<file path="src/rtl/rom_leb128_reader_pkg.sv">
// Shared constants, state encoding and shift helper for the ROM-side LEB128 u32 decoder.
package rom_leb128_reader_pkg;

    localparam int LEB_MAX_BYTES = 5;
    localparam int LEB_CONT_BIT  = 7;

    typedef enum logic [1:0] {
        ST_IDLE,
        ST_REQ,
        ST_DONE,
        ST_ERR
    } leb_state_e;

    // Bit position of the 7-bit group for byte index idx (0..5).
    function automatic logic [5:0] leb_shift(input logic [2:0] idx);
        return 6'(idx) * 6'd7;
    endfunction

endpackage

</file>
<file path="src/rtl/rom_leb128_reader.sv">
// Fetches bytes from the ROM and decodes one LEB128 u32 for the wasm loader.
// Optional signed decode is enabled by defining LEB_SIGNED_EN (adds is_signed).
module rom_leb128_reader
    import rom_leb128_reader_pkg::*;
#(
    parameter int TIMEOUT = 16,
    parameter int ADDR_W  = 32
) (
    input  logic              clk,
    input  logic              rst,
    input  logic              start,
    input  logic [ADDR_W-1:0] start_addr,
`ifdef LEB_SIGNED_EN
    input  logic              is_signed,
`endif
    output logic [ADDR_W-1:0] rom_addr,
    output logic              rom_read_en,
    input  logic [7:0]        rom_data_in,
    input  logic              rom_ready,
    output logic              busy,
    output logic              done,
    output logic              error,
    output logic [31:0]       value,
    output logic [2:0]        length,
    output logic [ADDR_W-1:0] next_addr
);

    localparam int CNT_W = $clog2(TIMEOUT + 1);

    leb_state_e        state_q, state_d;
    logic [ADDR_W-1:0] rom_addr_q, rom_addr_d;
    logic [ADDR_W-1:0] start_addr_q, start_addr_d;
    logic [ADDR_W-1:0] next_addr_q, next_addr_d;
    logic              read_en_q, read_en_d;
    logic              busy_q, busy_d;
    logic              done_q, done_d;
    logic              error_q, error_d;
    logic [31:0]       value_q, value_d;
    logic [2:0]        length_q, length_d;
    logic [CNT_W-1:0]  cnt_q, cnt_d;
    logic              signed_q, signed_d;

    logic [31:0]       acc;
    logic [2:0]        len_inc;
    logic              last_byte;
    logic              overflow;
    logic              cont;

    always_ff @(posedge clk) begin
        if (rst) begin
            state_q      <= ST_IDLE;
            rom_addr_q   <= '0;
            start_addr_q <= '0;
            next_addr_q  <= '0;
            read_en_q    <= 1'b0;
            busy_q       <= 1'b0;
            done_q       <= 1'b0;
            error_q      <= 1'b0;
            value_q      <= '0;
            length_q     <= '0;
            cnt_q        <= '0;
            signed_q     <= 1'b0;
        end else begin
            state_q      <= state_d;
            rom_addr_q   <= rom_addr_d;
            start_addr_q <= start_addr_d;
            next_addr_q  <= next_addr_d;
            read_en_q    <= read_en_d;
            busy_q       <= busy_d;
            done_q       <= done_d;
            error_q      <= error_d;
            value_q      <= value_d;
            length_q     <= length_d;
            cnt_q        <= cnt_d;
            signed_q     <= signed_d;
        end
    end

    always_comb begin
        acc       = value_q | (32'(rom_data_in[6:0]) << leb_shift(length_q));
        len_inc   = length_q + 3'd1;
        last_byte = (length_q == 3'(LEB_MAX_BYTES - 1));
        cont      = rom_data_in[LEB_CONT_BIT];
`ifdef LEB_SIGNED_EN
        // A signed 5th byte may only carry sign copies above bit 31.
        if (signed_q)
            overflow = !((rom_data_in[6:3] == 4'h0) || (rom_data_in[6:3] == 4'hF));
        else
            overflow = (rom_data_in[6:4] != 3'd0);
`else
        overflow  = (rom_data_in[6:4] != 3'd0);
`endif
    end

    always_comb begin
        state_d      = state_q;
        rom_addr_d   = rom_addr_q;
        start_addr_d = start_addr_q;
        next_addr_d  = next_addr_q;
        read_en_d    = read_en_q;
        busy_d       = busy_q;
        done_d       = 1'b0;
        error_d      = 1'b0;
        value_d      = value_q;
        length_d     = length_q;
        cnt_d        = cnt_q;
        signed_d     = signed_q;

        case (state_q)
            ST_IDLE: begin
                if (start) begin
                    state_d      = ST_REQ;
                    rom_addr_d   = start_addr;
                    start_addr_d = start_addr;
                    read_en_d    = 1'b1;
                    busy_d       = 1'b1;
                    value_d      = '0;
                    length_d     = '0;
                    cnt_d        = '0;
`ifdef LEB_SIGNED_EN
                    signed_d     = is_signed;
`endif
                end
            end
            ST_REQ: begin
                if (rom_ready) begin
                    cnt_d    = '0;
                    value_d  = acc;
                    length_d = len_inc;
                    if (last_byte && (cont || overflow)) begin
                        state_d     = ST_ERR;
                        error_d     = 1'b1;
                        next_addr_d = rom_addr_q + ADDR_W'(1);
                        busy_d      = 1'b0;
                        read_en_d   = 1'b0;
                    end else if (!cont) begin
                        state_d     = ST_DONE;
                        done_d      = 1'b1;
                        next_addr_d = start_addr_q + ADDR_W'(len_inc);
                        busy_d      = 1'b0;
                        read_en_d   = 1'b0;
                        // Shifts of 32 or more produce zero, so a full 5-byte value is left alone.
                        if (signed_q && rom_data_in[6])
                            value_d = acc | (32'hFFFF_FFFF << leb_shift(len_inc));
                    end else begin
                        rom_addr_d = rom_addr_q + ADDR_W'(1);
                    end
                end else if (cnt_q == CNT_W'(TIMEOUT - 1)) begin
                    state_d     = ST_ERR;
                    error_d     = 1'b1;
                    next_addr_d = rom_addr_q + ADDR_W'(1);
                    busy_d      = 1'b0;
                    read_en_d   = 1'b0;
                end else begin
                    cnt_d = cnt_q + CNT_W'(1);
                end
            end
            ST_DONE: state_d = ST_IDLE;
            ST_ERR:  state_d = ST_IDLE;
            default: state_d = ST_IDLE;
        endcase
    end

    assign rom_addr    = rom_addr_q;
    assign rom_read_en = read_en_q;
    assign busy        = busy_q;
    assign done        = done_q;
    assign error       = error_q;
    assign value       = value_q;
    assign length      = length_q;
    assign next_addr   = next_addr_q;

endmodule

</file>
<file path="config.mk">
export PLATFORM = asap7
export DESIGN_NAME = rom_leb128_reader
export DESIGN_NICKNAME = d
export VERILOG_FILES = /design/src/rtl/rom_leb128_reader_pkg.sv /design/src/rtl/rom_leb128_reader.sv
export SDC_FILE = /design/constraint.sdc
export NUM_CORES = 1
export LEC_CHECK = 0
export BUFFER_PORTS_ARGS = -buffer_cell BUFx3_ASAP7_75t_R
export CORE_MARGIN = 0.75
export CORE_UTILIZATION = 45
export CORNER = TC
export CTS_CLUSTER_DIAMETER = 50
export CTS_CLUSTER_SIZE = 14
export DETAILED_ROUTE_END_ITERATION = 10
export PLACE_DENSITY = 0.78
export SLEW_MARGIN = 30
export SYNTH_ARGS = -nofsm -noshare
export SYNTH_HDL_FRONTEND = slang
export SYNTH_SLANG_ARGS = --single-unit
</file>
<file path="constraint.sdc">
# times in ps, capacitances in fF
create_clock -name clk -period 430 [get_ports clk]
set_input_delay 86 -clock clk [delete_from_list [all_inputs] [get_ports clk]]
set_output_delay 86 -clock clk [all_outputs]
set_load 1 [all_outputs]
</file>
==> impl.org, run 1 <==
** Critical path
- R2R cell count :: 9
- Worst Path Arrival :: around 470 ps
- At the worst endpoint, the required time is roughly 500 ps.
- Along the worst path, the maximum fanout reaches 5.
- Worst Setup Path Type :: register to register
- STA classifies the critical path startpoint as a register.
- Setup slack on the worst reg-to-reg path comes out at roughly 33 ps.
- Slowest stage cell, crit path :: DFFHQNx1
- Most prevalent standard cell on the critical path :: FAx1
- Destination of the worst register-to-register timing path :: next_addr[25]$_SDFFE_PP0P_
- For this run, the slowest stage of the critical path takes just under 70 ps.
- The signal on the critical path passes through XOR2x2 -> FAx1 -> FAx1 -> INVx1 -> OR3x1 -> OR5x1 -> XNOR2x2 -> AND2x2 -> OA31x2.
- Endpoint type of the worst setup path :: register
- Reg-to-reg critical path startpoint :: length[0]$_SDFFE_PP0P_

** Outcome
- Outcome :: complete, no violations

** Floorplanning
- Total die area :: about 300 µm²
- Die span in y :: 17.2 µm
- Placeable core region :: around 250 µm²
- For this configuration, the core starts out at a cell density of a little under half.
- The initialized floorplan defines 58 standard-cell rows.
- X dimension of the die :: between 15 and 20 µm
- about 150 I/O pins were placed.

** Synthesis
- The share of the Yosys chip area taken by registers is a little under two fifths.
- Number of standard cells after synthesis :: between 800 and 900
- Counting flops and latches in the post-synthesis netlist gives approximately 140.
- Post-synthesis cell type count :: 38
- For this run, the number of Yosys warnings is 1.
- When the netlist entered floorplanning its net count stood at 932.
- Cell Area, Synth :: 111 µm²
- In this run the mean area of a mapped cell was roughly 0.13 µm².

** Route
- Detailed routing inserted a total of ~8.6k vias.
- After the first detailed-routing iteration, the DRC count stood at between 150 and 200.
- The first TritonRoute pass finished after 4 iterations.
- After detailed routing, the total wire length is between 2000 and 3000 µm.
- Once detail routing completed, the nets flagged for antenna violations numbered 0.
- DRC Markers :: 0
- Routed vias/inst :: around 7.5
- Routed len/inst :: 2.31 µm

** Hold path
- The worst hold path was traced through 2 stages.
- The startpoint identified for the worst hold timing path is start_addr[0].
- Worst hold path endpoint :: start_addr_q[0]$_SDFFE_PP0P_
- The tightest min-delay check is of the input pin to register type.

** Power and ir drop
- Maximum vdd ir drop :: ~3.1 mV
- PwrDens :: 8060 nW/µm²
- Leakage :: between 100 and 150 nW

** Global routing
- The first global-routing pass estimated 4100 µm of wire.
- All-layer global routing usage :: 10.7%
- For this run the aggregate overflow at the end of global routing stands at 0.
- Via count of the first global-routing pass :: about 8k
- Entering global routing, the biggest net connects between 60 and 70 pins.

** Placed design
- Placement-stage worst setup slack :: ~35 ps
- After legalization and detailed placement, the total HPWL measured about 1900 µm.
- Routability-driven placement finished with a final weighted congestion of 0.564.
- Input/output buffers :: 146

** Clock tree
- Clock tree from TritonCTS :: done
- Postcts setup bufs :: 0
- The H-tree was split into 4 levels.
- Root buffer cell :: BUFx4
- Hold Buf Count CTS :: 0
- Clock transition at the registers of the reported paths :: approximately 18 ps
- No sink is reached through more buffers than the 2 on the longest clock path.
- Count of instances resized after the clock tree is built :: 0
- In this run, CTS created clock tree buffers numbering 17.
- The clock reaches the later pin of the worst-skew pair after around 86 ps.
- Number of clock sinks :: 141

** Final layout
- Layout net count :: 1061
- Summing all flip-flop and latch instances after layout gives between 40 and 50 µm².
- Share of final-layout standard cells stronger than drive strength 1 :: 38.3%
- Total of fill cells in the finished design :: between 1k and 1.5k
- 0 antenna diodes ended up in the layout.
- Commonest cells after routing, fill and taps aside :: BUFx3, INVx1, DFFHQNx1
- Compared with the post-synthesis result, the final layout area differs by 18.6%.
- Most common library cell in the layout ignoring fill and taps :: BUFx3
- Area of combinational cells with multiple inputs :: 59.1 µm²

** STA
- Hold WS :: 19.2 ps
- Final Worst Setup Slack :: approximately 33 ps
- Final Critical Period :: 397 ps
- The final critical path takes up just over 90% of the cycle.
- Fin Clk Skew :: about 6.2 ps
- Setup repair after global routing missed its margin :: false
- Number of pins with negative max-slew slack in the final report :: 0
- Max-slew headroom :: 43.5%
- At the pin with the least slew margin, the transition time is 181 ps.
- Post-route setup TNS :: 0 ps
- Number of endpoints with negative hold slack in the final report :: 0
- Static timing analysis puts the maximum clock frequency at between 2 and 3 GHz.
- Setup violations remaining at the end of the flow were counted as 0.

** Flow run
- The tool flagged a number of max-cap violations equal to 0.
==> worst max-delay path: cells and delay by family, from the launching register on <==
| kind | cells | cell delay (ps) |
|---|---|---|
| XOR/XNOR | 2 | 75 |
| AND/OR/NAND/NOR | 3 | 113 |
| adder cells (fa/ha/maj) | 2 | 73 |
| buffers and inverters | 1 | 23 |
| flip-flops | 1 | 70 |
| AO/OA/AOI/OAI | 1 | 25 |
==> worst max-delay path by stage <==
stage,from,endpoint,slack [ps],depth (start not counted)
floorplan,length[1]$_SDFFE_PP0P_,next_addr[25]$_SDFFE_PP0P_,44,10
global placement,length[0]$_SDFFE_PP0P_,next_addr[25]$_SDFFE_PP0P_,41,9
detailed placement,length[0]$_SDFFE_PP0P_,next_addr[25]$_SDFFE_PP0P_,35,9
CTS,length[0]$_SDFFE_PP0P_,next_addr[25]$_SDFFE_PP0P_,33,9
global route,length[0]$_SDFFE_PP0P_,next_addr[25]$_SDFFE_PP0P_,22,9
finish,length[0]$_SDFFE_PP0P_,next_addr[25]$_SDFFE_PP0P_,33,9
==> stage by stage <==
step / std cells / cell area (µm²) / power, mW / utilization, %
2_1_floorplan: 886 / 111 / 0.603 / -
3_3_place_gp: 1112 / 125 / 0.658 / 50.9
4_1_cts: 1144 / 132 / 1.06 / 53.7
6_report: 1144 / 132 / 1.06 / 53.7
3_5_place_dp: 1112 / 125 / 0.659 / 50.9
5_1_grt: 1144 / 132 / 1.09 / 53.7
==> routing by layer <==
| layer | wire (µm) | vias up | track usage (%) | part of all wire, % |
|---|---|---|---|---|
| M5 | 84 | 0 | 2.94 | 3.2 |
| M7 | 0 | - | 0 | 0 |
| M1 | - | 3289 | - | - |
| M2 | 1000 | 4596 | 24.7 | 38 |
| M6 | 0 | 0 | 0 | 0 |
| M4 | 284 | 107 | 3.53 | 11 |
| M3 | 1280 | 591 | 21.2 | 48 |
==> layout make-up <==
type	instances	area share (%)
clock buffers	18	2.88
clock inverters	14	2.27
inverters	146	4.85
multi-input cells	538	44.8
flip-flops and latches	141	31.1
well taps	116	2.56
repair buffers	171	11.5
==> state kept, by name, indices dropped and copies added (netlist names) <==
register,count
error,1
cnt_q,5
done,1
state_q,2
length,3
busy,1
next_addr,32
rom_addr,32
value,32
start_addr_q,32
==> logic make-up after synthesis <==
group | share of synthesized area, %
compound gates | 26.8
simple gates | 19.5
buf+inv | 9.98
flops | 36.9
xor+xnor | 6.49
fa+ha+maj | 0.367
==> cells in the mapped netlist <==
library cell  number  share of area (%)
NOR3x1             2               0.29
OAI21x1           25                2.6
OA21x2            58                5.3
AO21x1            56                4.4
OA222x2            2               0.31
AOI221x1           6                1.1
BUFx2             57                3.7
INVx1            145                5.7
DFFHQNx1         141                 37
INVx2              1              0.052
AOI22x1            1               0.13
OA31x2             4               0.79
NAND2x1           40                3.1
OR5x1             10                1.0
AO221x1            1               0.13
AOI211x1          13                2.0
OR2x2             12               0.94
OR4x1             23                2.1
BUFx6f             3               0.39
OR3x2              1              0.092
AND3x1            43                3.4
AND4x1             1              0.092
AND5x1             8               0.84
XNOR2x1            1               0.16
AND2x2            31                2.4
AO32x1             3               0.31
AOI21x1           13                1.4
OR3x1             53                4.2
OA33x2             1               0.13
BUFx4f             1               0.10
OA22x2             1               0.13
XNOR2x2           40                5.8
AO22x1            35                4.1
AO31x2             1               0.21
OA211x2           35                3.7
NOR2x1            12               0.94
FAx1               2               0.37
XOR2x2             4               0.58
==> report_power, final <==
| part | switching [mW] | leakage [nW] | total [mW] | internal [mW] |
|---|---|---|---|---|
| combinational | 0.0969 | 86.5 | 0.196 | 0.0991 |
| clock | 0.205 | 8.27 | 0.418 | 0.213 |
| sequential | 0.0254 | 31.4 | 0.450 | 0.425 |
Note: power is estimated with default switching activity, not from simulation.
==> inputs of run 2 (changes only) <==
Settings changed: ABC_AREA set to 1, PLACE_DENSITY 0.78 to 0.77.
==> impl.org, run 2 <==
** Outcome
- Outcome :: complete, no violations

** Synthesis
- Of all cell types, the one taking the most synthesized area is DFFHQNx1.
- The synthesized design contains ~140 register bits.
- Sequential elements use a little over a third of the synthesized area.
- The average instance in the mapped netlist occupies roughly 0.12 µm².
- Sorting the synthesized cells by area gives the leading types as DFFHQNx1, AOI21x1, OA21x2, INVx1, AO21x1.
- Cell Area, Synth :: ~120 µm²
- For this run, the number of Yosys warnings is 1.
- Sorting the synthesized cells by how often they occur yields INVx1, DFFHQNx1, OA21x2.
- Number of standard cells after synthesis :: ~970
- Post-synthesis cell type count :: 34
- The number of nets in the synthesized netlist is ~1.0k.
- By instance count, the leading cell after synthesis is INVx1.
- Synth async-reset ratio :: 0%
- Top cell type's share of synthesized area :: 35.1%
- Most frequently used flop master after synthesis :: DFFHQNx1

** Critical path
- Worst Setup Path Type :: register to register
- At the worst endpoint, the required time is ~500 ps.
- The most critical setup path has its endpoint at next_addr[23]$_SDFFE_PP0P_.
- In this run the worst setup path begins at length[0]$_SDFFE_PP0P_.
- Worst Path Arrival :: 463 ps
- STA classifies the critical path endpoint as a register.
- Of all nets on the critical path, the largest fanout is 5.
- The worst register-to-register path has a depth of 11.
- The startpoint identified for the worst register-to-register timing path is length[0]$_SDFFE_PP0P_.
- Destination of the worst register-to-register timing path :: next_addr[23]$_SDFFE_PP0P_
- Reg2reg setup slack :: 37 ps
- Startpoint types :: register

** Global routing
- Most used routing layer :: M2
- In the global route stage, M2 resource usage came out at 26.5%.
- Global routing used ~2.5% of the available M4 tracks.
- All-layer global routing usage :: 10.4%
- Entering global routing, the biggest net connects 45 pins.
- Via count of the first global-routing pass :: ~7.9k
- For this run, global-route usage on M3 was measured as 19.4%.
- Summed over all layers, the global routing overflow is 0.
- First-pass GRT wire length :: slightly above 4000 µm

** Power and ir drop
- In this run, the clock network consumes around a third of the power.
- Power Internal :: roughly 800 µW
- Net switching fraction of the power :: ~34%
- Combinational cell fraction of total power :: roughly 28%
- Total power for the finished layout comes to between 1 and 1.5 mW.
- Sw Pwr :: 413 µW
- Of the total power, registers draw between 40% and 50%.
- PwrDens :: around 8900 nW/µm²
- IR analysis of the VDD net gives a maximum drop of roughly 3.3 mV.
- Leakage :: approximately 130 nW

** Placed design
- Hpwl dp :: around 2000 µm
- Gp weighted congestion :: around 0.59
- During placement, the flow inserted port buffers numbering 146.

** Floorplanning
- Total die area :: just over 300 µm²
- Pin placement for this block handled 147 I/O pins.
- X dimension of the die :: 17.6 µm
- The floorplan step set the die height to 17.6 µm.
- Starting density of the core :: a little under half
- Row generation in the floorplan step produced just under 60 rows.
- Placeable core region :: between 200 and 300 µm²

** STA
- At the pin with the least slew margin, the transition time is ~150 ps.
- Post-route setup TNS :: 0 ps
- Number of failing setup endpoints in the final timing report :: 0
- Upper clock frequency limit :: 2.54 GHz
- Ratio of final minimum period to clock period :: about nine tenths
- The clock period could shrink to just under 400 ps.
- Number of endpoints with negative hold slack in the final report :: 0
- Fin Clk Skew :: 7.79 ps
- Setup repair after global routing missed its margin :: false
- Number of pins with negative max-slew slack in the final report :: 0
- Max-slew headroom :: a little over half

** Route
- Dividing the detail-routed wire length by the instance count gives ~2.1 µm.
- DRC Markers :: 0
- For this block, the via count after detailed routing is between 8k and 9k.
- The count of nets left with antenna violations once routing finished came out at 0.
- For this block, the initial DRC count from the detailed router was about 220.
- Routed vias/inst :: 6.99
- Wire length reported by the detailed router :: 2630 µm
- Detailed-routing iteration count for the pre-antenna-repair pass :: 4

** Clock tree
- The number of clock buffers added by TritonCTS is 17.
- The clock net in this run drives a total of about 140 sinks.
- TritonCTS built the clock tree.
- Postcts setup bufs :: 0
- The tree is rooted in a BUFx4.
- Hold Buf Count CTS :: 0
- H-Tree Level Count :: 4
- Once the clock tree was built, the resizer swapped 0 gates to a different size.
- Clock transition at the registers of the reported paths :: around 17 ps
- Clock latency reported for the late side of the worst-skew pair :: roughly 87 ps
- Maximum buffer depth of the clock tree :: 2

** Flow run
- Max Cap Viol :: 0

** Final layout
- Antenna cells :: 0
- Commonest cells after routing, fill and taps aside :: INVx1, BUFx3, DFFHQNx1
- Share of final-layout standard cells stronger than drive strength 1 :: roughly 34%
- Cells fill approximately 54% of the core in the end.
- Layout overhead on the synthesized area :: 17.3%
- The final layout contains ~1.2k nets.
- Most common library cell in the layout ignoring fill and taps :: INVx1

** Hold path
- Kind of path behind the tightest hold check :: input pin to register
==> run 2: cell count changes after synthesis, sizes merged, moves of 13 or more <==
cell / change
AO21: +23
NOR2: +55
BUF: -13
OA21: +24
XNOR2: -40
XOR2: +31
AOI21: +66
NAND2: +17
INV: +27
OR4: -19
OA211: -31
==> run 2: per-layer routing <==
layer	up-vias	routed length (µm)
M1	3432	-
M2	4602	1100
M3	534	1180
M4	98	275
M5	0	83
M6	0	0
M7	-	0
==> run 2: worst min path at each step <==
| stage | startpoint | end | cells past startpoint |
|---|---|---|---|
| after floorplan | value[31]$_SDFFE_PP0P_ | value[31]$_SDFFE_PP0P_ | 1 |
| after global placement | value[9]$_SDFFE_PP0P_ | value[9]$_SDFFE_PP0P_ | 1 |
| after detailed placement | value[27]$_SDFFE_PP0P_ | value[27]$_SDFFE_PP0P_ | 1 |
| after CTS | start_addr[30] | start_addr_q[30]$_SDFFE_PP0P_ | 2 |
| after global routing | start_addr[1] | start_addr_q[1]$_SDFFE_PP0P_ | 2 |
| final | start_addr[30] | start_addr_q[30]$_SDFFE_PP0P_ | 2 |
==> run 2: cells by family (layout without fill, tap and decap cells) <==
| group | Yosys count | in the layout | share of synthesized area (%) |
|---|---|---|---|
| adder cells (fa/ha/maj) | 2 | 2 | 0.349 |
| AND/OR/NAND/NOR | 273 | 273 | 22.0 |
| XOR/XNOR | 36 | 36 | 4.95 |
| AO/OA/AOI/OAI | 301 | 301 | 27.7 |
| flip-flops | 141 | 141 | 35.1 |
| buffers and inverters | 221 | 368 | 9.97 |
==> run 2: worst max-delay path: stages, from the launching register on <==
cell and delay, ps:
DFFHQNx1 65, INVx1 28, NOR2x1 20, FAx1 38, FAx1 43, AND3x1 35
AND3x1 39, NAND2x1 23, INVx1 17, AND3x1 25, OA21x2 22, OA21x2 21
==> run 2: metrics by stage <==
| step | cells | setup slack, ps | cell area [µm²] | hold WS (ps) |
|---|---|---|---|---|
| detailed placement | 1207 | 39.7 | 131 | 53.4 |
| CTS | 1239 | 36.2 | 137 | 18.0 |
| global placement | 1207 | 48.0 | 131 | 53.2 |
| global route | 1239 | 22.6 | 137 | 15.4 |
| floorplan | 974 | 53.4 | 117 | 51.9 |
| finish | 1239 | 36.6 | 137 | 19.7 |
==> run 2: power by group through the flow <==
| stage | Sequential (mW) | Clock, mW | Combinational, mW |
|---|---|---|---|
| floorplan | 0.497 | 0 | 0.269 |
| global placement | 0.501 | 0 | 0.343 |
| detailed placement | 0.502 | 0 | 0.345 |
| CTS | 0.489 | 0.383 | 0.347 |
| global route | 0.490 | 0.396 | 0.364 |
| finish | 0.488 | 0.381 | 0.346 |
==> run 2: layout make-up <==
cell class,count,area [µm²]
Sequential cell,141,41.1
Inverter,173,7.74
Multi-Input combinational cell,612,64.3
Timing Repair Buffer,163,14.4
Fill cell,1314,119
Clock inverter,15,2.93
Clock buffer,17,3.37
Tap cell,118,3.44
==> inputs of run 3 (changes only) <==
Settings changed: PLACE_DENSITY 0.77 to 0.71.
==> impl.org, run 3 (synthesized netlist as in run 2, its figures left out) <==
** Route
- WL M4 :: approximately 290 µm
- The detailed router put a total of about 1100 µm of wire on M2.
- DRC Markers :: 0
- Routed vias/inst :: just under 7
- Routed len/inst :: around 2.1 µm
- The routed layout has 8609 vias.
- Detailed-routing iteration count for the pre-antenna-repair pass :: 4
- Antenna-violating nets left :: 0
- Wire length reported by the detailed router :: roughly 2600 µm
- Number of DRC markers after the initial detailed-route iteration :: 200
- Wire segments on M3 add up to 1130 µm in the final route.

** Final layout
- In the layout the commonest cells are INVx1, BUFx3, DFFHQNx1.
- Leaving out fill and tap cells, the most frequent cell in the layout is INVx1.
- Reg area :: 41.1 µm²
- For this run, the post-layout net count is approximately 1.2k.
- The post-route netlist has 33.6% of its cells at a drive strength greater than 1.
- 0 antenna diodes ended up in the layout.
- Fill cells in the final layout number about 1.3k.
- Area of combinational cells with multiple inputs :: 64.3 µm²
- Layout overhead on the synthesized area :: 18.1%

** Placed design
- Hpwl dp :: 2020 µm
- Input and output buffers added on the ports amount to between 100 and 150.
- Gp weighted congestion :: between 0.5 and 0.6

** STA
- Number of pins with negative max-slew slack in the final report :: 0
- After layout, the worst path uses approximately 89% of the clock period.
- Setup violations remaining at the end of the flow were counted as 0.
- Measured slew at the worst slew-check pin :: 170 ps
- Setup total negative slack on the finished layout was measured at 0 ps.
- Fin Clk Skew :: around 6 ps
- Final Critical Period :: 385 ps
- The hold violation count in the final report is 0.
- Upper clock frequency limit :: about 2.6 GHz
- Measured against its own limit, the worst slew margin works out to approximately 47%.
- Setup repair after global routing left no endpoint under its margin.

** Critical path
- Worst Path Arrival :: between 400 and 500 ps
- The worst setup path is launched from a register.
- STA classifies the critical path endpoint as a register.
- Worst-path fanout max :: 4
- Critical Path RT :: around 500 ps
- Worst Setup Path Type :: register to register

** Power and ir drop
- IR analysis of the VDD net gives a maximum drop of roughly 4.3 mV.
- In this run the power density over the cells is approximately 9000 nW/µm².
- The analysis attributes to cell leakage a power of between 100 and 150 nW.
- Pwr Total :: 1.23 mW

** Clock tree
- TritonCTS built the clock tree.
- Hold Buf Count CTS :: 0
- Postcts setup bufs :: 0
- Post-CTS repair changed the size of 0 cells.
- The clock passes through at most 2 buffers.
- The H-tree was split into 4 levels.
- Clock transition at the registers of the reported paths :: 17 ps
- Root buffer cell :: BUFx4
- At the later pin of the worst-skew pair, clock insertion delay measures ~85 ps.
- Number of buffers inserted during clock tree synthesis :: 17
- Counting every sink on the clock net gives roughly 140.

** Floorplanning
- Placement Rows :: 59
- In this run the count of I/O pins placed on the die edge is 147.
- The region available for standard cell placement spans around 260 µm².
- The die is around 18 µm wide.
- For this configuration, the core starts out at a cell density of between 40% and 50%.
- Measured along the y axis, the die boundary spans between 15 and 20 µm.
- The floorplan step defined a die boundary enclosing between 300 and 400 µm².

** Flow run
- Max Cap Viol :: 0

** Global routing
- First-pass GRT wire length :: slightly above 4000 µm
- Global route overflow :: 0
- The number of global-route vias before repair is between 7k and 8k.
- Largest net degree at the start of global routing :: 45
- For this run, the total global-route usage over all layers was measured as between 10% and 20%.

** Outcome
- The flow ran to the end, and the final reports show no timing, DRC or antenna violations.

** Hold path
- In this run the worst hold path is classified as input pin to register.
-- run 3: stage by stage --
step / setup slack, ps / instance area, µm² / cells / utilization (%) / hold slack [ps]
floorplan: 53.4 / 117 / 974 / - / 51.9
global placement: 50.1 / 131 / 1206 / 51.1 / 53.1
detailed placement: 48.8 / 131 / 1206 / 51.1 / 53.7
CTS: 47.8 / 138 / 1238 / 53.9 / 18.0
global route: 27.0 / 138 / 1238 / 53.9 / 14.1
finish: 45.3 / 138 / 1238 / 53.9 / 19.9
-- run 3: where the power goes --
group	switching, mW	internal [mW]	total (mW)
registers	0.0358	0.451	0.487
logic	0.182	0.164	0.346
clock network	0.192	0.209	0.401
total	0.410	0.824	1.23
-- run 3: metal layers --
layer  vias to the layer above  GRT usage, %  part of all wire (%)
M1                        3430             -                     -
M2                        4560          28.1                    43
M3                         531          18.1                    43
M4                          88          2.85                    11
M5                           0          2.44                   2.8
M6                           0             0                     0
M7                           -             0                     0
-- run 3: worst paths after layout --
path / start / endpoint / slack (ps) / depth (start not counted)
setup / recovery: length[0]$_SDFFE_PP0P_ / next_addr[23]$_SDFFE_PP0P_ / 45 / 10
hold / removal: start_addr[2] / start_addr_q[2]$_SDFFE_PP0P_ / 20 / 2
setup reg to reg: length[0]$_SDFFE_PP0P_ / next_addr[23]$_SDFFE_PP0P_ / 45 / 10
hold reg to reg: value[6]$_SDFFE_PP0P_ / value[6]$_SDFFE_PP0P_ / 53 / 1
-- run 3: cell type report --
class                      instances  area share (%)
clock inverter                    14            2.48
inverter                         173            5.60
clock buffer                      18            2.75
tap                              118            2.49
timing repair buffer             162            10.5
sequential                       141            29.7
multi-input combinational        612            46.5
-- run 3: worst max-delay path: stages, from the launching register on --
cell      delay (ps)
DFFHQNx1          60
XOR2x2            43
FAx1              38
FAx1              45
AND3x1            36
AND3x1            39
NAND2x1           23
INVx1             17
AND3x1            25
OA21x2            21
OA21x2            21
